`src/rtl/gfx_cmd_pkg.sv`:
```
// Shared types and constants for the command dispatcher: opcodes, FSM states,
// error codes, header layout and header validation.
package gfx_cmd_pkg;

  localparam logic [7:0] OP_NOP          = 8'h00;
  localparam logic [7:0] OP_CLEAR        = 8'h01;
  localparam logic [7:0] OP_DRAW_TRI     = 8'h02;
  localparam logic [7:0] OP_SIMD         = 8'h03;
  localparam logic [7:0] OP_SET_COLOR    = 8'h10;
  localparam logic [7:0] OP_SET_VIEWPORT = 8'h11;

  localparam logic [15:0] LEN_NOP          = 16'd0;
  localparam logic [15:0] LEN_CLEAR        = 16'd0;
  localparam logic [15:0] LEN_DRAW_TRI     = 16'd6;
  localparam logic [15:0] LEN_SET_COLOR    = 16'd1;
  localparam logic [15:0] LEN_SET_VIEWPORT = 16'd4;

  typedef enum logic [2:0] {
    ST_IDLE,
    ST_ARGS,
    ST_EXEC,
    ST_DISPATCH,
    ST_WAIT_DONE,
    ST_DRAIN,
    ST_ERROR
  } state_e;

  typedef enum logic [2:0] {
    ERR_NONE         = 3'd0,
    ERR_UNKNOWN_OP   = 3'd1,
    ERR_LEN_MISMATCH = 3'd2,
    ERR_LEN_OVERFLOW = 3'd3,
    ERR_TIMEOUT      = 3'd4
  } err_e;

  typedef struct packed {
    logic [7:0]  opcode;
    logic [7:0]  flags;
    logic [15:0] length;
  } cmd_hdr_t;

  // Classify a header; checks are ordered unknown opcode, overflow, mismatch.
  function automatic err_e hdr_check(input cmd_hdr_t h, input int num_units, input int max_args);
    logic        known;
    logic        len_ok;
    logic [15:0] exp_len;
    known   = 1'b1;
    exp_len = '0;
    case (h.opcode)
      OP_NOP:          exp_len = LEN_NOP;
      OP_CLEAR:        begin exp_len = LEN_CLEAR;    known = (num_units >= 1); end
      OP_DRAW_TRI:     begin exp_len = LEN_DRAW_TRI; known = (num_units >= 2); end
      OP_SIMD:         known = (num_units >= 3);
      OP_SET_COLOR:    exp_len = LEN_SET_COLOR;
      OP_SET_VIEWPORT: exp_len = LEN_SET_VIEWPORT;
      default:         known = 1'b0;
    endcase
    len_ok = (h.opcode == OP_SIMD) ? (h.length != 16'd0) : (h.length == exp_len);
    if (!known)                      return ERR_UNKNOWN_OP;
    if (int'(h.length) > max_args)   return ERR_LEN_OVERFLOW;
    if (!len_ok)                     return ERR_LEN_MISMATCH;
    return ERR_NONE;
  endfunction

endpackage

```
`src/rtl/cmd_arg_buffer.sv`:
```
// Argument word store: indexed write, synchronous clear, flat read-out with
// word k in bits [32k+31:32k].
module cmd_arg_buffer #(
  parameter int MAX_ARGS = 8
) (
  input  logic                   clk,
  input  logic                   rst,
  input  logic                   clr,
  input  logic                   wr_en,
  input  logic [15:0]            wr_idx,
  input  logic [31:0]            wr_data,
  output logic [32*MAX_ARGS-1:0] args
);

  logic [MAX_ARGS-1:0][31:0] buf_q, buf_d;

  always_comb begin
    buf_d = buf_q;
    if (clr) begin
      buf_d = '0;
    end else if (wr_en) begin
      for (int k = 0; k < MAX_ARGS; k++)
        if (wr_idx == 16'(k)) buf_d[k] = wr_data;
    end
  end

  always_ff @(posedge clk or posedge rst) begin
    if (rst) buf_q <= '0;
    else     buf_q <= buf_d;
  end

  assign args = buf_q;

endmodule

```
`src/rtl/command_dispatcher.sv`:
```
// Decodes a header/payload word stream, updates colour/viewport state or
// dispatches to one of NUM_UNITS engines with a start/done handshake and watchdog.
module command_dispatcher
  import gfx_cmd_pkg::*;
#(
  parameter int NUM_UNITS      = 3,
  parameter int MAX_ARGS       = 8,
  parameter int TIMEOUT_CYCLES = 4096
) (
  input  logic                   clk,
  input  logic                   rst,
  input  logic                   cmd_valid,
  input  logic [31:0]            cmd_data,
  output logic                   cmd_ready,
  output logic [NUM_UNITS-1:0]   unit_start,
  input  logic [NUM_UNITS-1:0]   unit_done,
  output logic [32*MAX_ARGS-1:0] unit_args,
  output logic [15:0]            unit_argc,
  output logic [7:0]             unit_flags,
  output logic [31:0]            color_reg,
  output logic [127:0]           viewport,
  output logic                   busy,
  output logic                   err_valid,
  output logic [2:0]             err_code
);

  localparam bit          WD_EN   = (TIMEOUT_CYCLES > 0);
  localparam logic [31:0] WD_LAST = WD_EN ? 32'(TIMEOUT_CYCLES - 1) : 32'd0;

  state_e                 state_q, state_d;
  cmd_hdr_t               hdr_q, hdr_d;
  logic [15:0]            cnt_q, cnt_d;
  logic [31:0]            wd_q, wd_d;
  err_e                   pend_err_q, pend_err_d;
  logic [NUM_UNITS-1:0]   start_q, start_d;
  logic [15:0]            argc_q, argc_d;
  logic [7:0]             flags_q, flags_d;
  logic [31:0]            color_q, color_d;
  logic [127:0]           vp_q, vp_d;
  logic                   ready_q, ready_d;
  logic                   busy_q, busy_d;
  logic                   err_valid_q, err_valid_d;
  err_e                   err_code_q, err_code_d;

  logic                   accept;
  cmd_hdr_t               hdr_in;
  err_e                   hdr_err;
  logic [15:0]            cnt_inc;
  logic                   buf_clr, buf_wr;
  logic [32*MAX_ARGS-1:0] args_flat;
  logic [NUM_UNITS-1:0]   unit_sel;

  assign accept  = cmd_valid & ready_q;
  assign hdr_in  = cmd_hdr_t'(cmd_data);
  assign hdr_err = hdr_check(hdr_in, NUM_UNITS, MAX_ARGS);
  assign cnt_inc = cnt_q + 16'd1;

  // Unit i serves opcode i+1; only meaningful once the header is known valid.
  always_comb begin
    unit_sel = '0;
    for (int i = 0; i < NUM_UNITS; i++)
      unit_sel[i] = (hdr_q.opcode == 8'(i + 1));
  end

  cmd_arg_buffer #(.MAX_ARGS(MAX_ARGS)) u_args (
    .clk     (clk),
    .rst     (rst),
    .clr     (buf_clr),
    .wr_en   (buf_wr),
    .wr_idx  (cnt_q),
    .wr_data (cmd_data),
    .args    (args_flat)
  );

  always_comb begin
    state_d     = state_q;
    hdr_d       = hdr_q;
    cnt_d       = cnt_q;
    wd_d        = wd_q;
    pend_err_d  = pend_err_q;
    start_d     = '0;
    argc_d      = argc_q;
    flags_d     = flags_q;
    color_d     = color_q;
    vp_d        = vp_q;
    err_valid_d = 1'b0;
    err_code_d  = err_code_q;
    buf_clr     = 1'b0;
    buf_wr      = 1'b0;

    case (state_q)
      ST_IDLE: if (accept) begin
        hdr_d      = hdr_in;
        cnt_d      = '0;
        buf_clr    = 1'b1;
        pend_err_d = hdr_err;
        if (hdr_err != ERR_NONE)
          state_d = (hdr_in.length != 16'd0) ? ST_DRAIN : ST_ERROR;
        else
          state_d = (hdr_in.length == 16'd0) ? ST_EXEC : ST_ARGS;
      end
      ST_ARGS: if (accept) begin
        buf_wr = 1'b1;
        cnt_d  = cnt_inc;
        if (cnt_inc == hdr_q.length) state_d = ST_EXEC;
      end
      ST_EXEC: begin
        case (hdr_q.opcode)
          OP_SET_COLOR:    color_d = args_flat[31:0];
          OP_SET_VIEWPORT: vp_d    = 128'(args_flat);
          default:         ;
        endcase
        if (hdr_q.opcode inside {OP_NOP, OP_SET_COLOR, OP_SET_VIEWPORT}) begin
          state_d = ST_IDLE;
        end else begin
          start_d = unit_sel;
          argc_d  = hdr_q.length;
          flags_d = hdr_q.flags;
          state_d = ST_DISPATCH;
        end
      end
      ST_DISPATCH: begin
        wd_d    = '0;
        state_d = ST_WAIT_DONE;
      end
      ST_WAIT_DONE: begin
        if (|(unit_done & unit_sel)) begin
          state_d = ST_IDLE;
        end else if (WD_EN && wd_q == WD_LAST) begin
          pend_err_d = ERR_TIMEOUT;
          state_d    = ST_ERROR;
        end else begin
          wd_d = wd_q + 32'd1;
        end
      end
      ST_DRAIN: if (accept) begin
        cnt_d = cnt_inc;
        if (cnt_inc == hdr_q.length) state_d = ST_ERROR;
      end
      ST_ERROR: state_d = ST_IDLE;
      default:  state_d = ST_IDLE;
    endcase

    // ERROR always lasts one cycle, so entering it is exactly the pulse cycle.
    if (state_d == ST_ERROR) begin
      err_valid_d = 1'b1;
      err_code_d  = pend_err_d;
    end
  end

  assign ready_d = (state_d == ST_IDLE) || (state_d == ST_ARGS) || (state_d == ST_DRAIN);
  assign busy_d  = (state_d != ST_IDLE);

  always_ff @(posedge clk or posedge rst) begin
    if (rst) begin
      state_q     <= ST_IDLE;
      hdr_q       <= '0;
      cnt_q       <= '0;
      wd_q        <= '0;
      pend_err_q  <= ERR_NONE;
      start_q     <= '0;
      argc_q      <= '0;
      flags_q     <= '0;
      color_q     <= '0;
      vp_q        <= '0;
      ready_q     <= 1'b0;
      busy_q      <= 1'b0;
      err_valid_q <= 1'b0;
      err_code_q  <= ERR_NONE;
    end else begin
      state_q     <= state_d;
      hdr_q       <= hdr_d;
      cnt_q       <= cnt_d;
      wd_q        <= wd_d;
      pend_err_q  <= pend_err_d;
      start_q     <= start_d;
      argc_q      <= argc_d;
      flags_q     <= flags_d;
      color_q     <= color_d;
      vp_q        <= vp_d;
      ready_q     <= ready_d;
      busy_q      <= busy_d;
      err_valid_q <= err_valid_d;
      err_code_q  <= err_code_d;
    end
  end

  assign cmd_ready  = ready_q;
  assign unit_start = start_q;
  assign unit_args  = args_flat;
  assign unit_argc  = argc_q;
  assign unit_flags = flags_q;
  assign color_reg  = color_q;
  assign viewport   = vp_q;
  assign busy       = busy_q;
  assign err_valid  = err_valid_q;
  assign err_code   = err_code_q;

endmodule

```
`config.mk`:
```
export PLATFORM = ihp-sg13g2
export DESIGN_NAME = command_dispatcher
export DESIGN_NICKNAME = d
export VERILOG_FILES = /design/src/rtl/gfx_cmd_pkg.sv /design/src/rtl/cmd_arg_buffer.sv /design/src/rtl/command_dispatcher.sv
export SDC_FILE = /design/constraint.sdc
export NUM_CORES = 1
export LEC_CHECK = 0
export ABC_AREA = 1
export BUFFER_PORTS_ARGS = -buffer_cell sg13g2_buf_2
export CORE_ASPECT_RATIO = 1.5
export CORE_MARGIN = 22
export CORE_UTILIZATION = 45
export DETAILED_ROUTE_END_ITERATION = 10
export GPL_TIMING_DRIVEN = 0
export PLACE_DENSITY = 0.69
export SYNTH_ARGS = -nofsm -noshare
export SYNTH_HDL_FRONTEND = slang
export SYNTH_SLANG_ARGS = --single-unit
```
`constraint.sdc`:
```
create_clock -name clk -period 14.4 [get_ports clk]
set_clock_uncertainty 0.1 [all_clocks]
set_input_delay 1.44 -clock clk [delete_from_list [all_inputs] [get_ports clk]]
set_output_delay 1.44 -clock clk [all_outputs]
set_load 0.01 [all_outputs]
```
# After elaboration in Yosys (flattened, before gate mapping)

Cells that the tools add are included.
W data, S select, Z words.

$lt $le $gt $ge: 1
Mux-type cells: 52
$add $sub $neg: 2
Equality and inequality tests: 32
Bitwise gates (word level): 3
Reduce and logical (&&, ||, !) cells: 40

Operators by type and width:

| cell                    | number |
|---|---|
| $mux W256               | 2 |
| $mux W32                | 10 |
| $eq A16 B3 Y1 const B   | 4 |
| $pmux W32 S2            | 1 |
| $mux W3                 | 19 |
| $add A32 B1 Y32 const B | 1 |
| $eq A16 B16 Y1          | 2 |
| $eq A16 B2 Y1 const B   | 2 |
| $eq A32 B12 Y1 const B  | 1 |
| $eq A8 B2 Y1 const B    | 4 |
| $eq A8 B5 Y1 const B    | 4 |
| $logic_not A16 Y1       | 2 |
| $mux W16                | 2 |
| $pmux W16 S2            | 1 |
| $reduce_and A2 Y1       | 12 |
| $reduce_bool A2 Y1      | 11 |
| $pmux W3 S6             | 1 |
| $add A16 B1 Y16 const B | 1 |
| $eq A16 B1 Y1 const B   | 1 |
| $eq A8 B1 Y1 const B    | 2 |
| $gt A16 B4 Y1 const B   | 1 |
| $logic_not A8 Y1        | 2 |
| $reduce_bool A16 Y1     | 1 |
| $eq A3 B3 Y1 const B    | 4 |
| other kinds (18)        | 39 |

Input port bits: 38
Word-level logic and storage cells: 154
Register bits: 535

# Logic depth before layout (Yosys ltp)

Gate-level depths: netlist of the first run.

Depth after elaboration: 17
Mapped depth: 23
Gate-level depth less buffers: 22

# Modules after synthesis

From an unflattened synthesis of the first run, not the netlist that was laid out.

Cells, all modules: 2,299
Area, all modules: 42,455.1 sq um

By module, submodules not included:

| module             | instances | sequential area each (sq um) | area each (sq um) | cells an instance |
|---|---|---|---|---|
| command_dispatcher | 1         | 13,667.9                     | 21,498.8          | 1,085 |
| cmd_arg_buffer     | 1         | 12,541.1                     | 20,956.3          | 1,214 |

# Worst setup path before layout of the first run

Ideal clock, no wire load.

Path type: input-to-reg
Start: input cmd_valid
End: register u_args.buf_q, in the netlist u_args.args[128]
Path slack: 11.479 ns
Library setup time: 0.122 ns
Stages on the path: 12
Data arrival time: 2.698 ns
Path buffers: 4
Required time: 14.178 ns
Cells stage by stage: nand2_1 inv_1 nand3_1 buf_1 inv_1 nor2_1 nor2_1 buf_1 and2_1 buf_1 buf_1 mux2_1

Word-level cells in the longest chain between the ends: 5
Elaborated cells between the ends (all ways): 8

Ends and longest elaborated chain:

| what                         | line                                                | RTL |
|---|---|---|
| start, declared              | command_dispatcher.sv:12                            | `input logic cmd_valid,` |
| $and A1 B1 Y1 *              | command_dispatcher.sv:53                            | `assign accept = cmd_valid & ready_q;` |
| $mux W1 *                    | command_dispatcher.sv:92, command_dispatcher.sv:102 |  |
| $mux W1                      | command_dispatcher.sv:91                            | `case (state_q)` |
| $reduce_bool A2 Y1 (no line) | --                                                  |  |
| $reduce_and A2 Y1 (no line)  | --                                                  |  |
| end signal, assigned         | cmd_arg_buffer.sv:29                                | `else buf_q <= buf_d;` |
| end, declared                | cmd_arg_buffer.sv:15                                | `logic [MAX_ARGS-1:0][31:0] buf_q, buf_d;` |

Mark *: on every way between the ends. The rest lies on a longest branch, timed or not.
A chain may end at the register's enable or synchronous reset.

# Worst setup path in the final report of the first run

Start: input cmd_valid
End: register u_args.buf_q, in the netlist u_args.args[71]

Same word-level chain as after synthesis.

==> flow_summary.json, run 1 <==
{
  "power.density_mw_per_mm2": 101,
  "drc": 0,
  "drive_gt1_share_pct": 21.0,
  "grt_util_all_layers_pct": 12.6,
  "worstPathArrival_ps": 3940,
  "ant_nets": 0,
  "vias": 18400,
  "drv_fanout": 1,
  "finalCritPeriodShare_pct": 26.8,
  "fin_nets": 2940,
  "path_delay_family": "buffers and inverters",
  "min-delay-path-class": "register to register",
  "timing.fmax_ghz": 0.259,
  "cap_violations": 0,
  "critPathMaxStageDelay_ps": 340,
  "grt_pass1_vias": 18700,
  "clock_latency_ps": 350,
  "worst_slew_pin_slew_ps": 443,
  "slew_headroom_pct": 82.3,
  "numCtsBuffers": 84,
  "pwr-share-seq_pct": 53.5,
  "cts_tree": "built",
  "vias_per_cell": 6.30,
  "fin_crit_ps": 3860,
  "yosysMostFrequentCell": "dfrbpq_1",
  "yosys.area.top_type": "dfrbpq_1",
  "drtIter0Drc": 1057,
  "comb_power_share_pct": 18.2,
  "p_sw_share_pct": 22.7,
  "worst_hold_slack_ps": 186,
  "gp_congestion": 0.622,
  "firstDrtPassIters": 5,
  "path_buf_inv": 10,
  "cts.repair.resized": 0,
  "grt_max_degree": 17,
  "critPathMaxFanout": 8,
  "switchingPower_w": 0.00116,
  "cp_slowest_cell": "buf_1",
  "dp_hpwl_um": 91200,
  "fin_area_sq_mm": 0.0504,
  "synth_top_cells_by_area": "dfrbpq_1, o21ai_1, nand2_1",
  "fp-row-count": 96,
  "p_leak_nw": 2750,
  "antenna_found_initial": 1,
  "pre_cts_ws_ps": 10180,
  "cts_max_level": 4,
  "cts_setup_buffers": 0,
  "synthToLayoutAreaGrowth_pct": 25.4,
  "drt_wl_total_um": 116000,
  "taps": 0,
  "ys_seq_area_share_pct": 65.2,
  "p_int_w": 0.00395,
  "ys.warnings.count": 1,
  "crit_type": "input port to register",
  "path_cells": "buf_2 -> nand2_1 -> inv_1 -> nand3_1 -> buf_1 -> inv_1 -> buf_1 -> nor2_1 -> nor2_1 -> buf_1 -> and2_1 -> buf_1 -> buf_1 -> buf_1 -> buf_1 -> nand2_1 -> o21ai_1",
  "pwr-share-clk_pct": 28.3,
  "dpl_cell_area_sq_mm": 0.0460,
  "clock_sinks": 535,
  "ys_types": 33,
  "hold_viol_final": 0,
  "start_util_pct": 45.5,
  "avgSynthCellArea_sq_um": 18.8,
  "fp.dieH_um": 410,
  "clockBufferDepth": 3,
  "power.total_w": 0.00512,
  "setup_ws_ps": 10540,
  "crit_top_cell": "buf_1",
  "portBuffers": 485,
  "status": "finished, violations left",
  "cts_root_buf": "buf_16",
  "reg2reg_depth": 16,
  "core_sq_mm": 0.0885,
  "critPathCaptureType": "register",
  "overflow": 0,
  "startpoint_type": "input port",
  "syn_nets": 2176,
  "syn_inst": 2138,
  "drt-wirelength-per-cell_um": 39.8,
  "ys_seq_elements": 535,
  "report.final.slew_viol_count": 0,
  "syn-cell-area_sq_mm": 0.0402,
  "grt_pass1_wl_um": 163000,
  "synth_flop_cell": "dfrbpq_1",
  "crit_required_ps": 14480,
  "num_antenna_cells": 0,
  "cp.depth": 17,
  "tns_ps": 0,
  "synth.top_cells.by_count": "dfrbpq_1, nand2_1, o21ai_1",
  "yosysTopAreaCellShare_pct": 65.2,
  "peakVddDrop_uv": 2380,
  "clkTransAtPathRegs_ps": 20,
  "hold_path_depth": 2,
  "largest_reg_flops": 256,
  "ios": 487,
  "rsz0062_at_grt": "false",
  "ctsHoldBuffers": 0,
  "die_area_sq_mm": 0.118,
  "die_w_um": 288,
  "setup_viol_count_final": 0,
  "violations": "max-fanout violations"
}
kinds of logic after synthesis:
group	Yosys count	synth area share, %
compound gates	390	8.84
simple gates	671	13.1
flops	535	65.2
buf+inv	390	6.18
mux	139	6.27
xor+xnor	13	0.469
cell usage in the layout (no fill, tap or decap), types with 3 or more instances in the layout:
cell / Yosys / routed
mux2_1: 139 / 139
nor2b_1: 9 / 9
dfrbpq_1: 535 / 535
nand2b_1: 4 / 4
nand2_1: 436 / 436
nand4_1: 14 / 14
nor2_1: 85 / 85
buf_16: 1 / 98
nor3_2: 3 / 3
xnor2_1: 11 / 11
nor2_2: 7 / 7
nor4_1: 7 / 7
buf_2: 2 / 487
nand3_1: 43 / 43
a21oi_1: 11 / 11
and2_1: 10 / 10
nor2b_2: 3 / 3
nand2_2: 8 / 8
inv_1: 229 / 230
inv_2: 3 / 3
and3_1: 5 / 5
buf_1: 152 / 345
o21ai_1: 375 / 375
nor3_1: 34 / 34
worst min-delay path, delay by kind of cell, from the launching register on:
family	cells	cell delay (ps)
AOI/OAI and AO/OA	1	40
DFF	1	170
and+or+nand+nor	1	40
metal layers:
| layer | wire [um] | GRT usage [%] |
|---|---|---|
| Metal5 | 94 | 0 |
| Metal4 | 3820 | 0.276 |
| Metal3 | 55000 | 20.9 |
| Metal2 | 57100 | 30.3 |
final timing paths:
check	startpoint	end	slack [ps]
max in group asynchronous	rst	color_reg[5]	11450
min reg2reg	color_reg[25]	color_reg[25]	190
max	cmd_valid	u_args.args[71]	10540
max reg2reg	cmd_ready	u_args.args[71]	11510
min in group asynchronous	rst	hdr_q[1]	1750
min	color_reg[25]	color_reg[25]	190
power by group through the flow:
stage               Combinational [W]  Sequential [W]  Clock, W
floorplan                    0.000400         0.00284         0
global placement             0.000892         0.00283         0
detailed placement           0.000935         0.00274         0
CTS                          0.000940         0.00274   0.00145
global route                  0.00102         0.00276   0.00150
finish                       0.000933         0.00274   0.00145
final cells by class:
type	instances	area, sq um
Timing Repair Buffer	678	5800
Clock inverter	1	5.44
Multi-Input combinational cell	1213	11500
Buffer	158	1220
Fill cell	4547	38100
Sequential cell	535	26200
Clock buffer	97	4400
Inverter	232	1270
metrics by stage:
stage | utilization, % | instances
floorplan | - | 2138
global placement | 50.4 | 2623
detailed placement | 52.0 | 2816
CTS | 57.0 | 2914
global route | 57.0 | 2914
finish | 57.0 | 2914
Power figures use the tool's default switching activity.
==> run 2, diff against run 1 <==
--- a/config.mk
+++ b/config.mk
@@ -5,14 +5,14 @@
 export SDC_FILE = /design/constraint.sdc
 export NUM_CORES = 1
 export LEC_CHECK = 0
-export ABC_AREA = 1
+export ABC_AREA = 0
 export BUFFER_PORTS_ARGS = -buffer_cell sg13g2_buf_2
 export CORE_ASPECT_RATIO = 1.5
 export CORE_MARGIN = 22
 export CORE_UTILIZATION = 45
 export DETAILED_ROUTE_END_ITERATION = 10
 export GPL_TIMING_DRIVEN = 0
-export PLACE_DENSITY = 0.69
+export PLACE_DENSITY = 0.72
 export SYNTH_ARGS = -nofsm -noshare
 export SYNTH_HDL_FRONTEND = slang
 export SYNTH_SLANG_ARGS = --single-unit
==> constraint.sdc (replaced) <==
create_clock -name clk -period 3.5 [get_ports clk]
set_clock_uncertainty 0.1 [all_clocks]
set_input_delay 0.35 -clock clk [delete_from_list [all_inputs] [get_ports clk]]
set_output_delay 0.35 -clock clk [all_outputs]
set_load 0.01 [all_outputs]
==> flow_summary.json, run 2 <==
{
  "fillers": 4396,
  "crit_top_cell": "buf_1",
  "yosysTopAreaCellShare_pct": 65.4,
  "cts_root_buf": "buf_16",
  "report.final.slew_viol_count": 0,
  "die_w_um": 288,
  "rsz0062_at_grt": "false",
  "clock_latency_ps": 330,
  "ys_types": 33,
  "drt_wl_total_um": 115000,
  "syn_nets": 1904,
  "p_leak_nw": 2780,
  "fin_nets": 2676,
  "clkTransAtPathRegs_ps": 20,
  "dp_cells": 2552,
  "ant_nets": 0,
  "violations": "max-fanout violations",
  "die_area_sq_mm": 0.118,
  "status": "finished, violations left",
  "portBuffers": 481,
  "grt_max_degree": 17,
  "cts_max_level": 4,
  "synth_top_cells_by_area": "dfrbpq_1, mux2_1, o21ai_1",
  "synth_comb_area_leader": "simple AND/OR/NAND/NOR gates",
  "ys.warnings.count": 1,
  "yosys.area_share.simple_pct": 11.5,
  "critPathCaptureType": "register",
  "instances_no_fill": 2650,
  "fp.dieH_um": 409,
  "syn_inst": 1866,
  "worstPathArrival_ps": 2580,
  "cts_setup_buffers": 0,
  "critPathMaxStageDelay_ps": 290,
  "fp-row-count": 96,
  "tns_ps": 0,
  "core_sq_mm": 0.0883,
  "cts.repair.resized": 0,
  "firstDrtPassIters": 5,
  "power.density_mw_per_mm2": 397,
  "synth.area.mux_share_pct": 10.3,
  "largest_reg_flops": 256,
  "avgSynthCellArea_sq_um": 21.5,
  "drt-wirelength-per-cell_um": 43.5,
  "crit_type": "register to register",
  "synth_compound_gate_area_share_pct": 8.13,
  "peakVddDrop_uv": 4110,
  "num_antenna_cells": 0,
  "reg2reg_depth": 12,
  "numCtsBuffers": 84,
  "clockBufferDepth": 3,
  "critPathMaxFanout": 8,
  "start_util_pct": 45.4,
  "rrSetupSlack_ps": 990,
  "cp_slowest_cell": "nand4_1",
  "grt_pass1_wl_um": 160000,
  "taps": 0,
  "hold_viol_final": 0,
  "crit_required_ps": 3570,
  "drc": 0,
  "timing.fmax_ghz": 0.399,
  "vias": 18000,
  "worst_slew_pin_slew_ps": 640,
  "min-delay-path-class": "input port to register",
  "syn-cell-area_sq_mm": 0.0401,
  "drtIter0Drc": 1400,
  "ios": 487,
  "ctsHoldBuffers": 0,
  "hold_path_depth": 2,
  "grt_util_all_layers_pct": 12.5,
  "antenna_found_initial": 5,
  "yosysMostFrequentCell": "dfrbpq_1",
  "setup_viol_count_final": 0,
  "fin_crit_ps": 2510,
  "grt_pass1_vias": 17700,
  "drv_fanout": 1,
  "overflow": 0,
  "path_cells": "buf_2 -> buf_1 -> nor4_1 -> nand4_1 -> nor2_1 -> nand2_1 -> a21o_1 -> buf_2 -> buf_1 -> buf_1 -> buf_1 -> o21ai_1",
  "dp_hpwl_um": 91100,
  "synth.top_cells.by_count": "dfrbpq_1, nand2_1, o21ai_1",
  "synth_flop_cell": "dfrbpq_1",
  "yosys.area.top_type": "dfrbpq_1",
  "cap_violations": 0,
  "slew_headroom_pct": 74.5,
  "synthToLayoutAreaGrowth_pct": 25.6,
  "cts_tree": "built",
  "final_common_cell": "dfrbpq_1",
  "startpoint_type": "register",
  "finalCritPeriodShare_pct": 71.7,
  "drive_gt1_share_pct": 23.8,
  "gp_congestion": 0.575,
  "clock_sinks": 535,
  "vias_per_cell": 6.80,
  "final_cell_mix": "dfrbpq_1, buf_2, nand2_1",
  "ys_seq_elements": 535,
  "synthXorXnorAreaFrac_pct": 1.45,
  "ys_seq_area_share_pct": 65.4
}
[run 2: changes by cell type in the layout (fill, tap and decap cells not counted), moves of 10 or more]
cell / before / now
nand3_1: 43 / 26
nor2_1: 85 / 52
xor2_1: 2 / 23
mux2_1: 139 / 227
a21oi_1: 11 / 24
o21ai_1: 375 / 305
buf_2: 487 / 523
nand2_1: 436 / 337
a21o_1: 1 / 11
inv_1: 230 / 14
and4_1: 0 / 12
buf_1: 345 / 299
nor3_1: 34 / 15
[run 2: cell families after synthesis]
kind of cell / count (synthesis)
and+or+nand+nor: 558
DFF: 535
AOI/OAI and AO/OA: 350
muxes: 227
buffers and inverters: 156
xor gates and xnor gates: 40
[run 2: power breakdown]
group | internal, W | switching (W)
combinational | 0.00119 | 0.00176
sequential | 0.0103 | 0.000773
clock | 0.00402 | 0.00193
total | 0.0155 | 0.00447
[run 2: area by class of cell]
| class | count | area [sq um] | area share (%) |
|---|---|---|---|
| flip-flops and latches | 535 | 26200 | 52.1 |
| clock buffers | 97 | 4400 | 8.74 |
| plain buffers | 142 | 1200 | 2.38 |
| inverters | 14 | 81.6 | 0.162 |
| multi-input cells | 1175 | 12600 | 25.0 |
| clock inverters | 1 | 5.44 | 0.0108 |
| repair buffers | 686 | 5850 | 11.6 |
[run 2: critical path, delay by kind of cell, from the launching register on]
kind	cells	cell delay, ps
compound gates	2	290
flops	1	180
simple gates	4	820
buf+inv	6	960
[run 2: per-stage QoR]
step / worst slack, ps / power (W) / utilization (%) / cell area (sq um) / hold WS [ps]
finish: 991 / 0.0200 / 57.0 / 50300 / 133
detailed placement: 898 / 0.0140 / 52.0 / 45900 / 176
CTS: 988 / 0.0199 / 57.0 / 50300 / 82.5
global route: 795 / 0.0205 / 57.0 / 50300 / 90.4
floorplan: 550 / 0.0122 / - / 40100 / 161
global placement: -598 / 0.0139 / 50.3 / 44400 / 172
[run 2: layer usage]
layer / GRT usage, % / wire, um / vias up
Metal2: 30.7 / 58000 / 8918
Metal3: 19.5 / 51800 / 670
Metal5: 0 / 190 / -
Metal1: - / - / 8403
Metal4: 0.810 / 5220 / 28
[run 2: path summary, 6_finish.rpt]
check | from | end
min in group asynchronous | rst | u_args.args[227]
max in group asynchronous | rst | u_args.args[240]
worst min-delay path | cmd_data[20] | hdr_q[20]
worst max register to register | cnt_q[9] | u_args.args[146]
worst max-delay path | cnt_q[9] | u_args.args[146]
worst min register to register | u_args.args[197] | u_args.args[197]
